This run uses the IHP SG13G2 PDK with a modified .lib file. The gates' delay, capacitance and power values were changed, so the results differ from those of the original IHP SG13G2. The other PDK files (.lef, .gds, wire RC) are unchanged.

===== src/rtl/irrigation_scheduler.sv =====
// Tank/soil driven drip and sprinkler scheduler with debounced sensors.
// Build option DISP_AUTO_TOGGLE_EN: free-running display toggle instead of S.
module irrigation_scheduler #(
  parameter int DEB_CYC  = 4,
  parameter int MIN_ON   = 16,
  parameter int MAX_ON   = 64,
  parameter int COOL_CYC = 8,
  parameter int DISP_CYC = 32
) (
  input  logic       clk,
  input  logic       rst_n,
  input  logic       H,
  input  logic       M,
  input  logic       L,
  input  logic       Ua,
  input  logic       Us,
  input  logic       T,
  input  logic       S,
  output logic       Bs,
  output logic       Vs,
  output logic       E,
  output logic       Al,
  output logic       tout,
  output logic       disp_sel,
  output logic [2:0] state
);

  localparam int RW = (MAX_ON > 1) ? $clog2(MAX_ON) : 1;
  localparam int CW = (COOL_CYC > 1) ? $clog2(COOL_CYC) : 1;
  localparam int DW = (DEB_CYC > 1) ? $clog2(DEB_CYC) : 1;

  localparam logic [RW-1:0] RUN_MAX  = RW'(MAX_ON - 1);
  localparam logic [RW-1:0] RUN_MIN  = RW'(MIN_ON - 1);
  localparam logic [CW-1:0] COOL_END = CW'(COOL_CYC - 1);
  localparam logic [DW-1:0] DEB_END  = DW'(DEB_CYC - 1);

  typedef enum logic [2:0] {
    IDLE  = 3'd0,
    DRIP  = 3'd1,
    SPRAY = 3'd2,
    COOL  = 3'd3,
    FAULT = 3'd4
  } st_t;

  st_t st;

  logic [5:0]    raw;
  logic [5:0]    meta;
  logic [5:0]    sync;
  logic [5:0]    deb;
  logic [DW-1:0] dcnt [6];

  assign raw = {H, M, L, Ua, Us, T};

  // Debounce counter tracks how long sync has disagreed with deb
  always_ff @(posedge clk) begin
    if (!rst_n) begin
      meta <= '0;
      sync <= '0;
      deb  <= '0;
      dcnt <= '{default: '0};
    end else begin
      meta <= raw;
      sync <= meta;
      for (int i = 0; i < 6; i++) begin
        if (sync[i] == deb[i]) begin
          dcnt[i] <= '0;
        end else if (dcnt[i] == DEB_END) begin
          deb[i]  <= sync[i];
          dcnt[i] <= '0;
        end else begin
          dcnt[i] <= dcnt[i] + 1'b1;
        end
      end
    end
  end

  logic hd, md, ld, uad, usd, td;
  logic err, alm, drip_req, spray_req, run_req;

  assign {hd, md, ld, uad, usd, td} = deb;

  assign err       = (hd & ~md) | (md & ~ld);
  assign alm       = err | ~ld;
  assign drip_req  = ~usd & (~uad | (~td & md));
  assign spray_req = ~usd & uad & (td | ~md);
  assign run_req   = (st == DRIP) ? drip_req : spray_req;

  logic [RW-1:0] run_cnt;
  logic [CW-1:0] cool_cnt;

  always_ff @(posedge clk) begin
    if (!rst_n) begin
      st       <= IDLE;
      Bs       <= 1'b0;
      Vs       <= 1'b0;
      E        <= 1'b0;
      Al       <= 1'b0;
      tout     <= 1'b0;
      run_cnt  <= '0;
      cool_cnt <= '0;
    end else begin
      E  <= err;
      Al <= alm;
      unique case (st)
        IDLE: begin
          if (alm) begin
            st <= FAULT;
          end else if (drip_req) begin
            st      <= DRIP;
            Bs      <= 1'b1;
            run_cnt <= '0;
            tout    <= 1'b0;
          end else if (spray_req) begin
            st      <= SPRAY;
            Vs      <= 1'b1;
            run_cnt <= '0;
            tout    <= 1'b0;
          end
        end
        DRIP, SPRAY: begin
          if (alm) begin
            st <= FAULT;
            Bs <= 1'b0;
            Vs <= 1'b0;
          end else if (run_cnt == RUN_MAX) begin
            st       <= COOL;
            Bs       <= 1'b0;
            Vs       <= 1'b0;
            tout     <= 1'b1;
            cool_cnt <= '0;
          end else if (run_cnt >= RUN_MIN && !run_req) begin
            st       <= COOL;
            Bs       <= 1'b0;
            Vs       <= 1'b0;
            cool_cnt <= '0;
          end else begin
            run_cnt <= run_cnt + 1'b1;
          end
        end
        COOL: begin
          if (alm) begin
            st <= FAULT;
          end else if (cool_cnt == COOL_END) begin
            st <= IDLE;
          end else begin
            cool_cnt <= cool_cnt + 1'b1;
          end
        end
        FAULT: begin
          if (!alm) begin
            st <= IDLE;
          end
        end
        default: begin
          st <= FAULT;
          Bs <= 1'b0;
          Vs <= 1'b0;
        end
      endcase
    end
  end

  assign state = st;

`ifdef DISP_AUTO_TOGGLE_EN
  localparam int TW = (DISP_CYC > 1) ? $clog2(DISP_CYC) : 1;
  localparam logic [TW-1:0] TOG_END = TW'(DISP_CYC - 1);

  logic [TW-1:0] tcnt;

  always_ff @(posedge clk) begin
    if (!rst_n) begin
      tcnt     <= '0;
      disp_sel <= 1'b0;
    end else if (st == FAULT) begin
      tcnt     <= '0;
      disp_sel <= 1'b0;
    end else if (tcnt == TOG_END) begin
      tcnt     <= '0;
      disp_sel <= ~disp_sel;
    end else begin
      tcnt <= tcnt + 1'b1;
    end
  end
`else
  logic s_meta;

  // disp_sel is the second synchronizer flop for S
  always_ff @(posedge clk) begin
    if (!rst_n) begin
      s_meta   <= 1'b0;
      disp_sel <= 1'b0;
    end else begin
      s_meta   <= S;
      disp_sel <= s_meta;
    end
  end
`endif

endmodule


===== config.mk =====
export PLATFORM = ihp-sg13g2
export DESIGN_NAME = irrigation_scheduler
export DESIGN_NICKNAME = d
export VERILOG_FILES = /design/src/rtl/irrigation_scheduler.sv
export SDC_FILE = /design/constraint.sdc
export NUM_CORES = 1
export LEC_CHECK = 0
export ABC_AREA = 0
export BUFFER_PORTS_ARGS = -buffer_cell sg13g2_buf_2
export CAP_MARGIN = 20
export CELL_PAD_IN_SITES_DETAIL_PLACEMENT = 0
export CELL_PAD_IN_SITES_GLOBAL_PLACEMENT = 1
export CORE_UTILIZATION = 48
export CTS_CLUSTER_DIAMETER = 80
export DETAILED_ROUTE_END_ITERATION = 10
export LIB_FILES = /design/modified/sg13g2_stdcell_typ_1p20V_25C.lib
export PLACE_DENSITY = 0.84
export SETUP_SLACK_MARGIN = 0.2
export SLEW_MARGIN = 10
export SYNTH_ARGS = -nofsm -noshare
export SYNTH_HDL_FRONTEND = slang
export SYNTH_SLANG_ARGS = --single-unit

===== constraint.sdc =====
create_clock -name clk -period 1.45 [get_ports clk]
set_clock_uncertainty 0.2 [all_clocks]
set_input_delay 0.145 -clock clk [delete_from_list [all_inputs] [get_ports clk]]
set_output_delay 0.145 -clock clk [all_outputs]
set_load 0.02 [all_outputs]

===== ihp-sg13g2_excerpts/config.mk =====
# From ihp-sg13g2/config.mk (excerpt)
# The design's config.mk overrides what is set with ?=.
export DONT_USE_CELLS += \
sg13g2_lgcp_1 \
sg13g2_sighold \
sg13g2_slgcp_1 \
sg13g2_dfrbp_2
export CORE_MARGIN ?= 17.5
export PLACE_DENSITY ?= 0.65
export MIN_ROUTING_LAYER    ?= Metal2
export MAX_ROUTING_LAYER    ?= Metal5

===== ihp-sg13g2_excerpts/tech.lef =====
# From ihp-sg13g2/lef/sg13g2_tech.lef (excerpt)
LAYER Metal1
  TYPE ROUTING ;
  DIRECTION HORIZONTAL ;
  PITCH 0.42 ;
  WIDTH 0.16 ;
END Metal1
LAYER Metal2
  TYPE ROUTING ;
  DIRECTION VERTICAL ;
  PITCH 0.48 ;
  WIDTH 0.20 ;
END Metal2
LAYER Metal3
  TYPE ROUTING ;
  DIRECTION HORIZONTAL ;
  PITCH 0.42 ;
  WIDTH 0.20 ;
END Metal3
LAYER Metal4
  TYPE ROUTING ;
  DIRECTION VERTICAL ;
  PITCH 0.48 ;
  WIDTH 0.20 ;
END Metal4
LAYER Metal5
  TYPE ROUTING ;
  DIRECTION HORIZONTAL ;
  PITCH 0.42 ;
  WIDTH 0.20 ;
END Metal5
# From ihp-sg13g2/lef/sg13g2_stdcell.lef (excerpt)
SITE CoreSite
  CLASS CORE ;
  SIZE 0.48 BY 3.78 ;
END CoreSite

===== ihp-sg13g2_excerpts/setRC.tcl =====
# From ihp-sg13g2/setRC.tcl (excerpt)
# kohm/um and pF/um, for estimates until the routed wires are extracted.
set_layer_rc -layer Metal2 -resistance 2.53519E-03 -capacitance 1.69121E-04
set_layer_rc -layer Metal3 -resistance 1.54329E-03 -capacitance 1.82832E-04
set_layer_rc -layer Metal4 -resistance 6.31424E-04 -capacitance 1.66454E-04
set_layer_rc -layer Metal5 -resistance 6.84051E-04 -capacitance 8.57431E-05
set_wire_rc -signal -resistance 2.07259E-03 -capacitance 1.73072E-04
set_wire_rc -clock -resistance 2.48603E-03 -capacitance 1.44812E-04

===== ihp-sg13g2_excerpts/modified/cells.lib =====
/* modified .lib (not the original values) */
/* An excerpt, not the whole library; the values are the modified ones that the flow read. Cells:
   for some kinds of gate, the type with the most instances after synthesis of run 1. It also covers
   part of the worst setup path after synthesis of run 1. Some of that path's arcs have their delay
   table, with only the index points near the path's slews and loads. Of an arc's conditions, only
   those that set its delay on the path are kept. Further tables are examples, with their first few
   index points only. Other cells, attributes and tables are omitted. */
/* /design/modified/sg13g2_stdcell_typ_1p20V_25C.lib (modified) */
library (sg13g2_stdcell_typ_1p20V_25C) {
  delay_model : table_lookup;
  capacitive_load_unit (1,pf);
  leakage_power_unit : "1pW";
  time_unit : "1ns";
  voltage_unit : "1V";
  input_threshold_pct_fall : 50;
  input_threshold_pct_rise : 50;
  nom_voltage : 1.2;
  output_threshold_pct_fall : 50;
  output_threshold_pct_rise : 50;
  slew_lower_threshold_pct_fall : 20;
  slew_lower_threshold_pct_rise : 20;
  slew_upper_threshold_pct_fall : 80;
  slew_upper_threshold_pct_rise : 80;
  power_lut_template (POWER_7x7ds1) {
    variable_1 : input_transition_time;
    variable_2 : total_output_net_capacitance;
  }
  lu_table_template (TIMING_DELAY_7x7ds1) {
    variable_1 : input_net_transition;
    variable_2 : total_output_net_capacitance;
  }
  power_lut_template (passive_POWER_7x1ds1) {
    variable_1 : input_transition_time;
  }
  cell (sg13g2_a21oi_1) {
    area : 9.072;
    cell_leakage_power : 179.729;
    pin (Y) {
      direction : "output";
      function : "!((A1*A2)+B1)";
    }
    pin (A1) {
      direction : "input";
      capacitance : 0.002381;
      rise_capacitance : 0.00235888;
      fall_capacitance : 0.00240312;
    }
    pin (A2) {
      direction : "input";
      capacitance : 0.0024091;
      rise_capacitance : 0.0024457;
      fall_capacitance : 0.0023725;
    }
    pin (B1) {
      direction : "input";
      capacitance : 0.00227385;
      rise_capacitance : 0.00232955;
      fall_capacitance : 0.00221815;
    }
  }
  cell (sg13g2_a221oi_1) {
    area : 14.5152;
    pin (Y) {
      direction : "output";
      function : "!((A1*A2)+(B1*B2)+C1)";
      timing () {
        related_pin : "A2";
        timing_sense : negative_unate;
        timing_type : combinational;
        when : "(A1 * B1 * !B2 * !C1)";
        cell_rise (TIMING_DELAY_7x7ds1) {
          index_1 ("0.0186, 0.0966");
          index_2 ("0.001, 0.0234");
          values ( \
            "0.0747312, 0.200516", \
            "0.0937994, 0.220376" \
          );
        }
      }
    }
    pin (A1) {
      direction : "input";
      capacitance : 0.00234357;
      rise_capacitance : 0.00232359;
      fall_capacitance : 0.00236356;
    }
    pin (A2) {
      direction : "input";
      capacitance : 0.00237195;
      rise_capacitance : 0.0024101;
      fall_capacitance : 0.00233381;
    }
    pin (B1) {
      direction : "input";
      capacitance : 0.00231038;
      rise_capacitance : 0.00230381;
      fall_capacitance : 0.00231695;
    }
    pin (B2) {
      direction : "input";
      capacitance : 0.00238627;
      rise_capacitance : 0.00243735;
      fall_capacitance : 0.00233519;
    }
    pin (C1) {
      direction : "input";
      capacitance : 0.00225616;
      rise_capacitance : 0.00231736;
      fall_capacitance : 0.00219496;
    }
  }
  cell (sg13g2_and2_1) {
    area : 9.072;
    cell_leakage_power : 127.977;
    pin (X) {
      direction : "output";
      function : "(A*B)";
      timing () {
        related_pin : "A";
        timing_sense : positive_unate;
        timing_type : combinational;
        cell_fall (TIMING_DELAY_7x7ds1) {
          index_1 ("0.0186, 0.0966, 0.174, 0.3294");
          index_2 ("0.001, 0.0234, 0.039");
          values ( \
            "0.0535615, 0.106683, 0.139861", \
            "0.0854406, 0.139887, 0.173198", \
            "0.10531, 0.161279, 0.194787", \
            "0.133157, 0.192601, 0.226089" \
          );
        }
      }
      internal_power () {
        related_pin : "B";
        rise_power (POWER_7x7ds1) {
          index_1 ("0.0186, 0.0966, 0.174");
          index_2 ("0.001, 0.0234, 0.039");
          values ( \
            "0.0115221, 0.0121155, 0.012119", \
            "0.0111586, 0.0116898, 0.0118319", \
            "0.0110924, 0.0115352, 0.0115865" \
          );
        }
      }
    }
    pin (A) {
      direction : "input";
      capacitance : 0.00185607;
      rise_capacitance : 0.00185739;
      fall_capacitance : 0.00185474;
    }
    pin (B) {
      direction : "input";
      capacitance : 0.00185137;
      rise_capacitance : 0.00189033;
      fall_capacitance : 0.0018124;
    }
  }
  cell (sg13g2_buf_1) {
    area : 7.2576;
    cell_leakage_power : 134.587;
    pin (X) {
      direction : "output";
      function : "A";
      timing () {
        related_pin : "A";
        timing_sense : positive_unate;
        timing_type : combinational;
        cell_rise (TIMING_DELAY_7x7ds1) {
          index_1 ("0.0186, 0.0966, 0.174");
          index_2 ("0.001, 0.0234");
          values ( \
            "0.0437368, 0.101477", \
            "0.0730174, 0.131321", \
            "0.0913334, 0.150286" \
          );
        }
      }
    }
    pin (A) {
      direction : "input";
      capacitance : 0.00244446;
      rise_capacitance : 0.00247615;
      fall_capacitance : 0.00241277;
    }
  }
  cell (sg13g2_dfrbpq_1) {
    area : 48.9888;
    cell_leakage_power : 413.518;
    pin (Q) {
      direction : "output";
      function : "IQ";
      timing () {
        related_pin : "CLK";
        timing_sense : non_unate;
        timing_type : rising_edge;
        cell_rise (TIMING_DELAY_7x7ds1) {
          index_1 ("0.0186, 0.0966, 0.174");
          index_2 ("0.001, 0.0234");
          values ( \
            "0.151623, 0.214909", \
            "0.188067, 0.251911", \
            "0.212965, 0.276693" \
          );
        }
      }
    }
    pin (CLK) {
      direction : "input";
      capacitance : 0.00285277;
      rise_capacitance : 0.00305843;
      fall_capacitance : 0.00261283;
      internal_power () {
        rise_power (passive_POWER_7x1ds1) {
          index_1 ("0.0186, 0.0966");
          values ( \
            "0.0193319, 0.0186559" \
          );
        }
      }
    }
    pin (D) {
      direction : "input";
      capacitance : 0.00146221;
      rise_capacitance : 0.00145182;
      fall_capacitance : 0.00147261;
    }
    pin (RESET_B) {
      direction : "input";
      capacitance : 0.00523926;
      rise_capacitance : 0.00524949;
      fall_capacitance : 0.00523073;
    }
    ff (IQ,IQN) {
      clear : "RESET_B'";
      clocked_on : "CLK";
      next_state : "D";
    }
  }
  cell (sg13g2_inv_1) {
    area : 5.4432;
    cell_leakage_power : 80.0141;
    pin (Y) {
      direction : "output";
      function : "!(A)";
      timing () {
        related_pin : "A";
        timing_sense : negative_unate;
        timing_type : combinational;
        cell_rise (TIMING_DELAY_7x7ds1) {
          index_1 ("0.0186, 0.0966");
          index_2 ("0.001, 0.0234, 0.039");
          values ( \
            "0.0123388, 0.0509381, 0.0768822", \
            "0.0239, 0.0764274, 0.103405" \
          );
        }
      }
    }
    pin (A) {
      direction : "input";
      capacitance : 0.00266673;
      rise_capacitance : 0.00271486;
      fall_capacitance : 0.00261861;
    }
  }
  cell (sg13g2_nand2_1) {
    area : 7.2576;
    cell_leakage_power : 61.7467;
    pin (Y) {
      direction : "output";
      function : "!(A*B)";
    }
    pin (A) {
      direction : "input";
      capacitance : 0.00288593;
      rise_capacitance : 0.00292764;
      fall_capacitance : 0.00284422;
    }
    pin (B) {
      direction : "input";
      capacitance : 0.00297812;
      rise_capacitance : 0.00309603;
      fall_capacitance : 0.0028602;
    }
  }
  cell (sg13g2_nand2b_2) {
    area : 14.5152;
    pin (Y) {
      direction : "output";
      function : "!(!A_N*B)";
      timing () {
        related_pin : "B";
        timing_sense : negative_unate;
        timing_type : combinational;
        cell_rise (TIMING_DELAY_7x7ds1) {
          index_1 ("0.0966, 0.174, 0.3294");
          index_2 ("0.001, 0.0468");
          values ( \
            "0.037893, 0.126647", \
            "0.0466749, 0.159547", \
            "0.057141, 0.21082" \
          );
        }
      }
    }
    pin (A_N) {
      direction : "input";
      capacitance : 0.00219968;
      rise_capacitance : 0.00223209;
      fall_capacitance : 0.00216728;
    }
    pin (B) {
      direction : "input";
      capacitance : 0.00561566;
      rise_capacitance : 0.00570838;
      fall_capacitance : 0.00552294;
    }
  }
  cell (sg13g2_nand4_1) {
    area : 10.8864;
    pin (Y) {
      direction : "output";
      function : "!(A*B*C*D)";
      timing () {
        related_pin : "A";
        timing_sense : negative_unate;
        timing_type : combinational;
        cell_fall (TIMING_DELAY_7x7ds1) {
          index_1 ("0.0186, 0.0966, 0.174");
          index_2 ("0.001, 0.0234");
          values ( \
            "0.0559994, 0.231486", \
            "0.0816181, 0.264111", \
            "0.0996689, 0.29669" \
          );
        }
      }
    }
    pin (A) {
      direction : "input";
      capacitance : 0.00287103;
      rise_capacitance : 0.00290247;
      fall_capacitance : 0.00283958;
    }
    pin (B) {
      direction : "input";
      capacitance : 0.00301034;
      rise_capacitance : 0.00310698;
      fall_capacitance : 0.00291369;
    }
    pin (C) {
      direction : "input";
      capacitance : 0.00302907;
      rise_capacitance : 0.00313842;
      fall_capacitance : 0.00291972;
    }
    pin (D) {
      direction : "input";
      capacitance : 0.00299934;
      rise_capacitance : 0.00312127;
      fall_capacitance : 0.00287742;
    }
  }
  cell (sg13g2_nor2_1) {
    area : 7.2576;
    cell_leakage_power : 104.484;
    pin (Y) {
      direction : "output";
      function : "!(A+B)";
      timing () {
        related_pin : "A";
        timing_sense : negative_unate;
        timing_type : combinational;
        cell_rise (TIMING_DELAY_7x7ds1) {
          index_1 ("0.0186, 0.0966, 0.174");
          index_2 ("0.001, 0.0234");
          values ( \
            "0.0281051, 0.115854", \
            "0.0439591, 0.136707", \
            "0.0525736, 0.154901" \
          );
        }
      }
      internal_power () {
        related_pin : "B";
        rise_power (POWER_7x7ds1) {
          index_1 ("0.0186, 0.0966, 0.174");
          index_2 ("0.001, 0.0234");
          values ( \
            "0.00397201, 0.00471493", \
            "0.00382367, 0.00426453", \
            "0.00409768, 0.0042252" \
          );
        }
      }
    }
    pin (A) {
      direction : "input";
      capacitance : 0.00255417;
      rise_capacitance : 0.00253023;
      fall_capacitance : 0.00257811;
    }
    pin (B) {
      direction : "input";
      capacitance : 0.00245201;
      rise_capacitance : 0.00251393;
      fall_capacitance : 0.00239009;
    }
  }
  cell (sg13g2_o21ai_1) {
    area : 9.072;
    cell_leakage_power : 197.558;
    pin (Y) {
      direction : "output";
      function : "!((A1+A2)*B1)";
      timing () {
        related_pin : "A2";
        timing_sense : negative_unate;
        timing_type : combinational;
        cell_fall (TIMING_DELAY_7x7ds1) {
          index_1 ("0.0186, 0.0966");
          index_2 ("0.001, 0.0234");
          values ( \
            "0.0452208, 0.153724", \
            "0.0719504, 0.194052" \
          );
        }
      }
    }
    pin (A1) {
      direction : "input";
      capacitance : 0.00252866;
      rise_capacitance : 0.00259813;
      fall_capacitance : 0.00245919;
    }
    pin (A2) {
      direction : "input";
      capacitance : 0.00250545;
      rise_capacitance : 0.00264566;
      fall_capacitance : 0.00236525;
    }
    pin (B1) {
      direction : "input";
      capacitance : 0.00240722;
      rise_capacitance : 0.00247472;
      fall_capacitance : 0.00233973;
    }
  }
  cell (sg13g2_or4_1) {
    area : 14.5152;
    cell_leakage_power : 183.681;
    pin (X) {
      direction : "output";
      function : "(A+B+C+D)";
      timing () {
        related_pin : "A";
        timing_sense : positive_unate;
        timing_type : combinational;
        cell_fall (TIMING_DELAY_7x7ds1) {
          index_1 ("0.0186, 0.0966");
          index_2 ("0.001, 0.0234, 0.039");
          values ( \
            "0.197504, 0.28969, 0.333216", \
            "0.225261, 0.317423, 0.361712" \
          );
        }
      }
    }
    pin (A) {
      direction : "input";
      capacitance : 0.00266549;
      rise_capacitance : 0.00267905;
      fall_capacitance : 0.00265192;
    }
    pin (B) {
      direction : "input";
      capacitance : 0.00257206;
      rise_capacitance : 0.00260822;
      fall_capacitance : 0.00253592;
    }
    pin (C) {
      direction : "input";
      capacitance : 0.00253832;
      rise_capacitance : 0.00259083;
      fall_capacitance : 0.00248582;
    }
    pin (D) {
      direction : "input";
      capacitance : 0.00245376;
      rise_capacitance : 0.00256117;
      fall_capacitance : 0.00234635;
    }
  }
  cell (sg13g2_tiehi) {
    area : 7.2576;
    cell_leakage_power : 78.9699;
    pin (L_HI) {
      direction : "output";
      function : "1";
    }
  }
  cell (sg13g2_xnor2_1) {
    area : 14.5152;
    cell_leakage_power : 243.459;
    pin (Y) {
      direction : "output";
      function : "!(A^B)";
      timing () {
        related_pin : "A";
        timing_sense : non_unate;
        timing_type : combinational;
        cell_rise (TIMING_DELAY_7x7ds1) {
          index_1 ("0.0186, 0.0966, 0.174");
          index_2 ("0.001, 0.0234");
          values ( \
            "0.0331816, 0.113713", \
            "0.0499821, 0.133336", \
            "0.0604188, 0.150284" \
          );
        }
      }
    }
    pin (A) {
      direction : "input";
      capacitance : 0.00477852;
      rise_capacitance : 0.00480673;
      fall_capacitance : 0.00475031;
    }
    pin (B) {
      direction : "input";
      capacitance : 0.00432506;
      rise_capacitance : 0.00434317;
      fall_capacitance : 0.00430696;
    }
  }
}

Results with the modified .lib:
* Word-level counts from Yosys, hierarchy flattened
Index checks and enable logic that the tools add are counted. W data, S select, Z words.
Operators by class: add/subtract/negate cells 8, $mul 0, divide/modulo/power cells 0, magnitude comparators 1, equal/unequal tests 34, shift operators 0, muxes and demuxes 40, bitwise gates (word level) 23, reduce and logical (&&, ||, !) cells 25
Operators with widths (number):
- $mux W3 | 14
- $mux W6 | 6
- $ne A2 B2 Y1 const B | 11
- $reduce_or A3 Y1 | 6
- $reduce_and A5 Y1 | 3
- $mux W1 | 14
- $not A1 Y1 | 13
- $add A2 B1 Y2 const B | 6
- $eq A2 B2 Y1 const B | 6
- $pmux W3 S4 | 1
- $pmux W6 S2 | 1
- $reduce_and A2 Y1 | 6
- $ne A3 B3 Y1 const B | 3
- $ne A4 B4 Y1 const B | 2
- $reduce_and A4 Y1 | 2
- $add A6 B1 Y6 const B | 1
- $and A1 B1 Y1 | 6
- $eq A1 B1 Y1 | 6
- $eq A3 B2 Y1 const B | 2
- $eq A3 B3 Y1 const B | 2
- $eq A6 B6 Y1 const B | 1
- $ge A6 B4 Y1 const B | 1
- $pmux W1 S3 | 2
- $pmux W3 S2 | 1
- other kinds (10) | 15
Word-level totals: bits in registers 49, bits in latches 0, bits in writable memories 0, ROM bits 0, input port bits 9, output and inout bits 9, word-level logic and storage cells 155, memories 0

* Depth between registers and ports, before layout
Gate-level depths: netlist of run 1.
word-level depth 11, gate-level depth with buffers 7, mapped depth without buffers 6

* Worst setup path after synthesis of run 1
OpenSTA, ideal clock, no wires.
path type reg2reg, from register run_cnt[0], to register st[0] (netlist: state[0]), arrival time 0.909 ns, data required time 1.126 ns, path slack 0.217 ns, cell stages (with the launch flop) 7, clock period less this slack 1.233 ns, cells stage by stage dfrbpq_1 > nand4_1 > and2_1 > or4_1 > nand2b_2 > o21ai_1 > a221oi_1
On the way: word-level cells in the longest chain between the ends 4, elaborated cells on any way between the ends 8, classes of those cells order compare (1); eq/ne (2); mux (3); reduce/logical (2)
Ends and longest elaborated chain:
- start, declared | RTL line 89 | logic [RW-1:0] run_cnt;
- start signal, assigned | RTL line 138 | run_cnt <= run_cnt + 1'b1;
- $ge A6 B4 Y1 / $eq A6 B6 Y1 (equally long branches) | RTL line 132, 126
- $logic_and A1 B1 Y1 / $mux W3 (equally long branches) | RTL line 132, 126
- $ne A4 B4 Y1 (no source line) / $mux W3 (equally long branches)
- $reduce_and A4 Y1 (no source line) / $pmux W3 S4 (equally long branches)
- end signal, assigned | RTL line 133 | st <= COOL;
- end signal, assigned | RTL line 143 | st <= FAULT;
- end signal, assigned | RTL line 145 | st <= IDLE;
- end, declared | RTL line 45 | st_t st;
Several ways; a longest one is shown, not always the timed one. A chain may end at the register's enable or synchronous reset.

* Worst setup path after layout of run 1
from register run_cnt[2], to register run_cnt[3]
On the way: word-level cells in the longest chain between the ends 5, elaborated cells on any way between the ends 11, classes of those cells add/sub (1); order compare (1); eq/ne (3); mux (4); reduce/logical (2)
Ends and longest elaborated chain:
- $add A6 B1 Y6 | RTL line 138
- $mux W6 | RTL line 132 | end else if (run_cnt >= RUN_MIN && !run_req) begin
- $mux W6 | RTL line 126 | end else if (run_cnt == RUN_MAX) begin
- $mux W6 | RTL line 122 | if (alm) begin
- $pmux W6 S2 | RTL line 105 | unique case (st)
Several ways; a longest one is shown, not always the timed one. The select of a mux whose other input is x is not followed.

* Use of the excerpt's cells after synthesis of run 1
Cells by type:
- dfrbpq_1 | number 49, area 2400.5 um^2
- nor2_1 | number 27, area 196.0 um^2
- nand2_1 | number 24, area 174.2 um^2
- and2_1 | number 22, area 199.6 um^2
- a21oi_1 | number 17, area 154.2 um^2
- o21ai_1 | number 10, area 90.7 um^2
- inv_1 | number 8, area 43.5 um^2
- xnor2_1 | number 7, area 101.6 um^2
- a221oi_1 | number 5, area 72.6 um^2
- nand4_1 | number 5, area 54.4 um^2
- buf_1 | number 5, area 36.3 um^2
- or4_1 | number 3, area 43.5 um^2
- nand2b_2 | number 2, area 29.0 um^2
- tiehi | number 1, area 7.3 um^2
- other types (10) | number 56, area 576.9 um^2
- total | number 241, area 4180.3 um^2

* Slew, load and delay along the worst setup path after synthesis of run 1
OpenSTA, ideal clock, no wires.
Launch: path type reg2reg, clock arrival at the launching flip-flop 0.0000 ns
Arcs:
- dfrbpq_1 | arc CLK to Q, transitions rise to rise, input slew 0.0000 ns, fanout 8, load capacitance 0.0212 pF, cell delay 0.2000 ns, arrival at the output 0.2000 ns
- nand4_1 | arc A to Y, transitions rise to fall, input slew 0.0920 ns, fanout 3, load capacitance 0.0068 pF, cell delay 0.1272 ns, arrival at the output 0.3271 ns
- and2_1 | arc A to X, transitions fall to fall, input slew 0.1171 ns, fanout 1, load capacitance 0.0026 pF, cell delay 0.0948 ns, arrival at the output 0.4219 ns
- or4_1 | arc A to X, transitions fall to fall, input slew 0.0218 ns, fanout 6, load capacitance 0.0184 pF, cell delay 0.2703 ns, arrival at the output 0.6922 ns
- nand2b_2 | arc B to Y, transitions fall to rise, input slew 0.0967 ns, fanout 4, load capacitance 0.0106 pF, cell delay 0.0566 ns, arrival at the output 0.7488 ns
- o21ai_1 | arc A2 to Y, transitions rise to fall, input slew 0.0452 ns, fanout 2, load capacitance 0.0047 pF, cell delay 0.0731 ns, arrival at the output 0.8218 ns
- a221oi_1 | arc A2 to Y, transitions fall to rise, input slew 0.0604 ns, fanout 1, load capacitance 0.0014 pF, cell delay 0.0875 ns, arrival at the output 0.9093 ns
End of the path: arrival time 0.9093 ns, data required time 1.1264 ns, path slack 0.2171 ns

Results with the modified .lib:
==> impl_metrics.json, run 1 <==
{
  "clkSinkCount": 49,
  "synth_cell_type_count": 24,
  "clkPwrFrac_pct": 17.6,
  "grt_util_metal4_pct": 0,
  "synthToLayoutAreaGrowth_pct": 23.9,
  "layout_common_cells": "tiehi, dfrbpq_1, nor2_1, buf_2, nand2_1",
  "cts_buffer_depth": 2,
  "slew_headroom_pct": 86.6,
  "netlist_instances": 241,
  "route.detailed.drc": 0,
  "grt_start_max_net_pins": 9,
  "wl_metal4_um": 123,
  "core_um2": 8400,
  "p_per_area_nw_per_um2": 797,
  "wl_metal2_um": 3730,
  "grt_setup_unrepaired": "yes",
  "min_period_ns": 1.25,
  "max_freq_ghz": 0.801,
  "ys_warn_count": 1,
  "synth-seq-cells": 49,
  "worst-slew-pin-transition_ns": 0.335,
  "drv_fanout": 0,
  "gp_congestion": 0.477,
  "crit_chain": "nand4_1 -> and2_1 -> or4_1 -> buf_2 -> nand4_1 -> nand3_1 -> a21oi_1",
  "grt_pass1_vias": 1876,
  "power_switching_uw": 374,
  "slowest_stage": "or4_1",
  "cp_data_required_time_ns": 1.34,
  "synth_top_area_share_pct": 57.4,
  "multi_input_area_um2": 1750,
  "fin_tns_setup_ns": 0,
  "path_common_cell": "nand4_1",
  "p_sw_share_pct": 9.06,
  "grt_util_metal2_pct": 15.6,
  "avgSynthCellArea_um2": 17.3,
  "worst_hold_path_type": "reg -> reg",
  "firstDrtPassIters": 4,
  "clk_pin_slew_ns": 0.04,
  "final_common_cell": "tiehi",
  "finalWirelength_um": 6430,
  "cap_violations": 0,
  "wire_per_inst_um": 18.7,
  "cts_max_level": 3,
  "ys_top_cells_by_area": "dfrbpq_1, and2_1, nor2_1, nand2_1, nand3_1",
  "vias": 1812,
  "numCtsBuffers": 9,
  "ant_nets": 0,
  "grtUsagemetal3_pct": 8.70,
  "dr_wl_metal3_um": 2580,
  "initial_core_util_pct": 49.7,
  "power_frac_seq_pct": 79.2,
  "arrival_ns": 1.13,
  "taps": 0,
  "path_class": "reg -> reg",
  "num_rows": 24,
  "min_period_over_period_pct": 86.1,
  "yosys.area.top_type": "dfrbpq_1",
  "cell_internal_pwr_mw": 3.75,
  "combPwrFrac_pct": 3.2,
  "antenna_found_initial": 0,
  "stdcell_area_um2": 5180,
  "antennaDiodeCount": 0,
  "die_w_um": 128,
  "drive_gt1_share_pct": 15.4,
  "cts_tree": "built",
  "ys_seq_area_share_pct": 57.4,
  "outcome": "finished, final reports clean",
  "grt_pass1_wl_um": 10700,
  "end_kind": "flop",
  "post-dp-hpwl_um": 4870,
  "synthesis.area_um2": 4180,
  "vdd_drop_max_mv": 8.57,
  "gr-max-usage-layer": "Metal2",
  "fin_nets": 348,
  "cpPeakStageDelay_ns": 0.23,
  "fill_cells": 442,
  "crit_fanout": 4,
  "setup.worst_path.start_class": "flop",
  "final-setup-viol-count": 0,
  "clockRootBuffer": "buf_4",
  "drt-initial-drc-count": 102,
  "io_buffer_count": 17,
  "clock_latency_ns": 0.20,
  "overflow": 0,
  "dieArea_um2": 16500,
  "gr-usage-all-layers_pct": 5.86,
  "drv_slew": 0,
  "cellLeakagePower_nw": 285,
  "seq_area_um2": 2410,
  "vias_per_cell": 5.27,
  "dpl-instance-area_um2": 4730,
  "hold_viol": 0,
  "die_h_um": 128,
  "ioPinCount": 18
}
## metrics by stage
stage,power (mW),worst slack (ns),hold WS [ns],util [%],cells
after floorplan,3.37,0.217,0.0324,-,289
after global placement,3.41,0.110,0.0389,56.2,312
after detailed placement,3.41,0.0739,0.0393,56.2,312
after CTS,4.14,0.203,0.0507,60.4,339
after global routing,4.23,0.104,0.0593,61.6,344
final,4.13,0.201,0.0509,61.6,344
## power by group through the flow
stage | Clock, mW | Combinational [mW] | Sequential (mW)
floorplan | 0 | 0.0716 | 3.30
global placement | 0 | 0.109 | 3.30
detailed placement | 0 | 0.109 | 3.30
CTS | 0.757 | 0.126 | 3.26
global route | 0.815 | 0.148 | 3.26
finish | 0.726 | 0.134 | 3.27
## cells by family after synthesis
kind of cell              after synthesis  synth area share [%]
and+or+nand+nor                       126                  26.3
DFF                                    49                  57.4
xor gates and xnor gates               13                  4.51
other                                   1                 0.174
buffers and inverters                  13                  1.91
AOI/OAI and AO/OA                      39                  9.63
## path summary, 6_finish.rpt
| path | slack [ns] | startpoint | depth (start not counted) | endpoint |
|---|---|---|---|---|
| setup / recovery | 0.20 | run_cnt[2]$_SDFFE_PN0P_ | 7 | run_cnt[3]$_SDFFE_PN0P_ |
| hold / removal | 0.05 | meta[3]$_SDFF_PN0_ | 1 | sync[3]$_SDFF_PN0_ |
| setup reg to reg | 0.20 | run_cnt[2]$_SDFFE_PN0P_ | 7 | run_cnt[3]$_SDFFE_PN0P_ |
| hold reg to reg | 0.05 | meta[3]$_SDFF_PN0_ | 1 | sync[3]$_SDFF_PN0_ |
## layout make-up
type	instances	area share [%]
sequential	49	46.6
multi-input combinational	178	33.7
timing repair buffer	44	8.23
tie	49	6.87
clock buffer	16	3.75
inverter	8	0.841
## synthesized netlist by cell type (all sizes together)
library cell  number
nand3b             1
tiehi              1
a221oi             5
nand2b             6
or4                3
and2              22
o21ai             10
nor2              27
xor2               6
a21o               5
a22oi              2
nand4              5
a21oi             17
nor3               8
dfrbpq            49
buf                5
nand3             18
nor2b              7
xnor2              7
nand2             24
and3               1
inv                8
nor4               4
## registers in the layout, indices dropped and copies added, names as in the netlist
register  cells
meta          6
deb           6
state         3
run_cnt       6
disp_sel      1
Vs            1
Al            1
E             1
cool_cnt      3
dcnt         12
sync          6
tout          1
s_meta        1
Bs            1
## worst max-delay path, delay by kind of cell (launching register included)
kind | cells | cell delay (ns)
AOI/OAI and AO/OA | 1 | 0.05
buffers and inverters | 1 | 0.09
DFF | 1 | 0.20
and+or+nand+nor | 5 | 0.60
## layer usage
| metal | share of wire [%] | vias up |
|---|---|---|
| Metal5 | 0 | - |
| Metal4 | 1.9 | 0 |
| Metal3 | 40 | 27 |
| Metal2 | 58 | 766 |
| Metal1 | - | 1019 |
## what timing repair did
action | CTS | global route
hold endpoints to repair | 15 | 0
hold buffers | 8 | 0
resized for setup | 1 | 17
setup buffers | 3 | 5
setup endpoints to repair | 10 | 12
pin swaps | 2 | 13
Note: power is estimated with default switching activity, not from simulation.
==> run 2, diff against run 1 <==
- CTS_BUF_LIST: not set -> sg13g2_buf_4 sg13g2_buf_8 sg13g2_buf_16
- REMOVE_ABC_BUFFERS: not set -> 1
Results with the modified .lib:
==> impl_metrics.json, run 2 (same netlist as run 1, synthesis figures left out) <==
{
  "vdd_drop_max_mv": 5.94,
  "multi_input_area_um2": 1710,
  "seq_area_um2": 2420,
  "gr-max-usage-layer": "Metal2",
  "cts_max_level": 3,
  "layout_common_cells": "tiehi, dfrbpq_1, nor2_1",
  "regToRegSetupSlack_ns": 0.22,
  "ioPinCount": 18,
  "cap_violations": 0,
  "clkSinkCount": 49,
  "cp_data_required_time_ns": 1.33,
  "p_per_area_nw_per_um2": 781,
  "route.detailed.drc": 0,
  "fill_cells": 447,
  "wire_per_inst_um": 18.5,
  "fin_cells": 347,
  "grt_start_max_net_pins": 9,
  "grt_pass1_wl_um": 10600,
  "die_w_um": 128,
  "holdPathStages": 1,
  "final-setup-viol-count": 0,
  "outcome": "finished, final reports clean",
  "setup.worst_path.start_class": "flop",
  "drv_fanout": 0,
  "clockRootBuffer": "buf_4",
  "max_freq_ghz": 0.812,
  "worstReg2RegStart": "state[0]$_SDFFE_PN0P_",
  "slew_headroom_pct": 87.2,
  "antenna_found_initial": 0,
  "worst-slew-pin-transition_ns": 0.321,
  "vias_per_cell": 5.16,
  "gr-usage-all-layers_pct": 5.81,
  "worst_hold_path_type": "reg -> reg",
  "drive_gt1_share_pct": 12.1,
  "r2r_cells": 6,
  "post-dp-hpwl_um": 4580,
  "initial_core_util_pct": 49.7,
  "numCtsBuffers": 9,
  "drv_slew": 0,
  "arrival_ns": 1.11,
  "dieArea_um2": 16500,
  "ant_nets": 0,
  "hold_start": "meta[0]$_SDFF_PN0_",
  "drt-initial-drc-count": 78,
  "place_inst": 312,
  "r2r-end": "state[0]$_SDFFE_PN0P_",
  "gp_congestion": 0.467,
  "hold_end": "sync[0]$_SDFF_PN0_",
  "grt_util_metal4_pct": 0.0872,
  "io_buffer_count": 17,
  "top_register": "dcnt",
  "path_class": "reg -> reg",
  "min_period_ns": 1.23,
  "end_kind": "flop",
  "grt_util_metal2_pct": 15.4,
  "largest_reg_flops": 12,
  "clock_latency_ns": 0.21,
  "antennaDiodeCount": 0,
  "cellLeakagePower_nw": 286,
  "fin_nets": 351,
  "taps": 0,
  "grt_pass1_vias": 1841,
  "min_period_over_period_pct": 84.9,
  "vias": 1790,
  "die_h_um": 128,
  "hold_viol": 0,
  "num_rows": 24,
  "core_um2": 8400,
  "firstDrtPassIters": 4,
  "cts_tree": "built",
  "cts_buffer_depth": 2,
  "final_common_cell": "tiehi",
  "finalWirelength_um": 6410,
  "synthToLayoutAreaGrowth_pct": 23.3,
  "overflow": 0,
  "crit_fanout": 7,
  "fin_tns_setup_ns": 0,
  "grt_setup_unrepaired": "yes",
  "grtUsagemetal3_pct": 8.57,
  "clk_pin_slew_ns": 0.04
}
run 2: worst max-delay path, stage by stage, from the launching register on:
cell and delay (ns):
dfrbpq_2 0.21, nor2b_1 0.11, a221oi_1 0.06, or4_1 0.26, nand2b_2 0.07, o21ai_1 0.09
a221oi_1 0.10
run 2: through the flow:
step	power (mW)	worst slack, ns	utilization (%)	area, µm²	hold WS, ns
CTS	4.04	0.205	60.7	5100	0.0517
detailed placement	3.41	0.0989	56.3	4730	0.0409
finish	4.03	0.218	61.3	5150	0.0498
global placement	3.41	0.152	56.3	4730	0.0391
global route	4.10	0.130	61.3	5150	0.0555
floorplan	3.37	0.217	-	4490	0.0224
run 2: worst max-delay path by stage:
stage,start,endpoint,slack (ns),depth (start not counted)
4_1_cts,state[1]$_SDFFE_PN0P_,run_cnt[2]$_SDFFE_PN0P_,0.20,7
3_5_place_dp,run_cnt[1]$_SDFFE_PN0P_,state[0]$_SDFFE_PN0P_,0.1,6
3_3_place_gp,deb[4]$_SDFFE_PN0P_,run_cnt[3]$_SDFFE_PN0P_,0.15,7
5_1_grt,run_cnt[2]$_SDFFE_PN0P_,state[0]$_SDFFE_PN0P_,0.13,6
2_1_floorplan,run_cnt[0]$_SDFFE_PN0P_,state[0]$_SDFFE_PN0P_,0.22,6
6_report,state[0]$_SDFFE_PN0P_,state[0]$_SDFFE_PN0P_,0.22,6
run 2: power by group:
| group | total (mW) | internal (mW) | switching, mW |
|---|---|---|---|
| clock network | 0.632 | 0.319 | 0.313 |
| logic | 0.130 | 0.0706 | 0.0592 |
| registers | 3.27 | 3.25 | 0.0137 |
run 2: repair_timing:
item	4_1_cts	5_1_grt
setup buffers	5	5
hold buffers	9	0
setup endpoints to repair	11	14
pin swaps	3	2
gates resized for setup	3	9
hold endpoints to repair	13	0
run 2: final cells by class:
class / instances / area share [%]
repair buffers: 47 / 9.01
flip-flops and latches: 49 / 46.9
inverters: 8 / 0.845
tie cells: 49 / 6.90
clock buffers: 9 / 2.53
multi-input cells: 178 / 33.1
clock inverters: 7 / 0.739
run 2: layer usage:
| layer | wire [µm] | vias to the layer above | part of all wire (%) |
|---|---|---|---|
| Metal5 | 0 | - | 0 |
| Metal4 | 62 | 0 | 0.97 |
| Metal3 | 2540 | 17 | 40 |
| Metal2 | 3800 | 749 | 59 |
| Metal1 | - | 1024 | - |
==> run 3, diff against run 2 <==
- clock period: 1.45 -> 1.28 ns (I/O delays scaled with it)
Results with the modified .lib:
==> impl_metrics.json, run 3 (same netlist as run 1, synthesis figures left out) <==
{
  "outcome": "finished, final reports clean",
  "firstDrtPassIters": 4,
  "power_frac_seq_pct": 80.9,
  "power_mw": 4.57,
  "cts_tree": "built",
  "ioPinCount": 18,
  "largest_reg_flops": 12,
  "clockRootBuffer": "buf_4",
  "setup.worst_path.start_class": "flop",
  "overflow": 0,
  "grt_pass1_vias": 1889,
  "r2r-end": "run_cnt[2]$_SDFFE_PN0P_",
  "finalWirelength_um": 6640,
  "final_common_cell": "tiehi",
  "cellLeakagePower_nw": 277,
  "drv_slew": 0,
  "p_per_area_nw_per_um2": 853,
  "startpoint": "run_cnt[2]$_SDFFE_PN0P_",
  "antennaDiodeCount": 0,
  "clkSinkCount": 49,
  "grtUsagemetal3_pct": 8.86,
  "die_h_um": 128,
  "num_rows": 24,
  "slowest_stage": "or4_1",
  "min_period_over_period_pct": 98.2,
  "fin_cells": 366,
  "gr-max-usage-layer": "Metal2",
  "combPwrFrac_pct": 3.6,
  "taps": 0,
  "cp_data_required_time_ns": 1.17,
  "r2r_cells": 7,
  "end_kind": "flop",
  "grt_pass1_wl_um": 10900,
  "regToRegSetupSlack_ns": 0.02,
  "vdd_drop_max_mv": 13.4,
  "cpPeakStageDelay_ns": 0.24,
  "p_sw_share_pct": 9.56,
  "slew_headroom_pct": 94.6,
  "dieArea_um2": 16500,
  "worst_hold_path_type": "reg -> reg",
  "holdPathStages": 1,
  "antenna_found_initial": 0,
  "final-setup-viol-count": 0,
  "fin_nets": 370,
  "cts_max_level": 3,
  "worst-slew-pin-transition_ns": 0.136,
  "die_w_um": 128,
  "core_um2": 8400,
  "hold_start": "meta[3]$_SDFF_PN0_",
  "vias": 1923,
  "top_register": "dcnt",
  "clock_latency_ns": 0.21,
  "cap_violations": 0,
  "crit_fanout": 4,
  "max_freq_ghz": 0.795,
  "clk_pin_slew_ns": 0.04,
  "layout_common_cells": "tiehi, dfrbpq_1, buf_1",
  "place_inst": 327,
  "post-dp-hpwl_um": 4750,
  "path_class": "reg -> reg",
  "power_switching_uw": 438,
  "grt_start_max_net_pins": 9,
  "drt-initial-drc-count": 118,
  "vias_per_cell": 5.25,
  "clkPwrFrac_pct": 15.5,
  "gr-usage-all-layers_pct": 6.03,
  "cell_internal_pwr_mw": 4.14,
  "min_period_ns": 1.26,
  "route.detailed.drc": 0,
  "grt_util_metal4_pct": 0,
  "ant_nets": 0,
  "grt_util_metal2_pct": 16.1,
  "gp_congestion": 0.466,
  "wire_per_inst_um": 18.1,
  "numCtsBuffers": 9,
  "worstReg2RegStart": "run_cnt[2]$_SDFFE_PN0P_",
  "drv_fanout": 0,
  "fin_util_pct": 63.8,
  "crit_chain": "nand4_1 -> and2_1 -> or4_1 -> buf_2 -> a21oi_2 -> o21ai_1 -> a21oi_1",
  "grt_setup_unrepaired": "yes",
  "hold_end": "sync[3]$_SDFF_PN0_",
  "drive_gt1_share_pct": 16.4,
  "synthToLayoutAreaGrowth_pct": 28.3,
  "io_buffer_count": 17,
  "initial_core_util_pct": 49.7,
  "hold_viol": 0,
  "arrival_ns": 1.15,
  "cts_buffer_depth": 2
}
==> run 3: stage by stage <==
stage | setup TNS [ns] | worst slack, ns | hold slack [ns] | cell area [µm²]
2_1_floorplan | 0 | 0.0471 | 0.00545 | 4490
3_3_place_gp | 0 | 0.0224 | 0.0389 | 4840
3_5_place_dp | 0 | 0.00103 | 0.0406 | 4840
4_1_cts | 0 | 0.0552 | 0.0524 | 5230
5_1_grt | -0.102 | -0.0447 | 0.0604 | 5360
6_report | 0 | 0.0227 | 0.0513 | 5360
==> run 3: timing repair <==
action	4_1_cts	5_1_grt
resized for setup	9	21
setup buffers	6	8
hold buffers	9	0
pin swaps	7	17
setup endpoints to repair	14	18
hold endpoints to repair	15	0
==> run 3: area by class of cell <==
class / count / area (µm²)
fillers: 426 / 3040
flip-flops and latches: 49 / 2420
multi-input cells: 178 / 1770
repair buffers: 66 / 606
tie cells: 49 / 356
clock buffers: 9 / 131
inverters: 8 / 43.5
clock inverters: 7 / 38.1
==> run 3: layer usage <==
| layer | share of wire, % | routed length (µm) |
|---|---|---|
| Metal5 | 0 | 0 |
| Metal4 | 2.7 | 178 |
| Metal3 | 41 | 2690 |
| Metal2 | 57 | 3770 |
==> run 3: critical path: cells and delay by family, from the launching register on <==
| family | cells | cell delay [ns] |
|---|---|---|
| compound gates | 3 | 0.18 |
| buf+inv | 1 | 0.10 |
| flops | 1 | 0.20 |
| simple gates | 3 | 0.46 |
==> run 3: worst max-delay path by stage <==
| stage | slack [ns] | cells after the start | endpoint |
|---|---|---|---|
| after floorplan | 0.05 | 6 | state[0]$_SDFFE_PN0P_ |
| after global placement | 0.02 | 6 | state[0]$_SDFFE_PN0P_ |
| after detailed placement | 0.001 | 6 | state[0]$_SDFFE_PN0P_ |
| after CTS | 0.06 | 6 | state[0]$_SDFFE_PN0P_ |
| after global routing | -0.04 | 7 | run_cnt[2]$_SDFFE_PN0P_ |
| final | 0.02 | 7 | run_cnt[2]$_SDFFE_PN0P_ |
==> run 3: power by group through the flow <==
| stage | Sequential, mW | Combinational, mW | Clock [mW] |
|---|---|---|---|
| detailed placement | 3.74 | 0.131 | 0 |
| CTS | 3.70 | 0.155 | 0.734 |
| finish | 3.70 | 0.165 | 0.709 |
| floorplan | 3.74 | 0.0746 | 0 |
| global placement | 3.74 | 0.130 | 0 |
| global route | 3.70 | 0.183 | 0.796 |
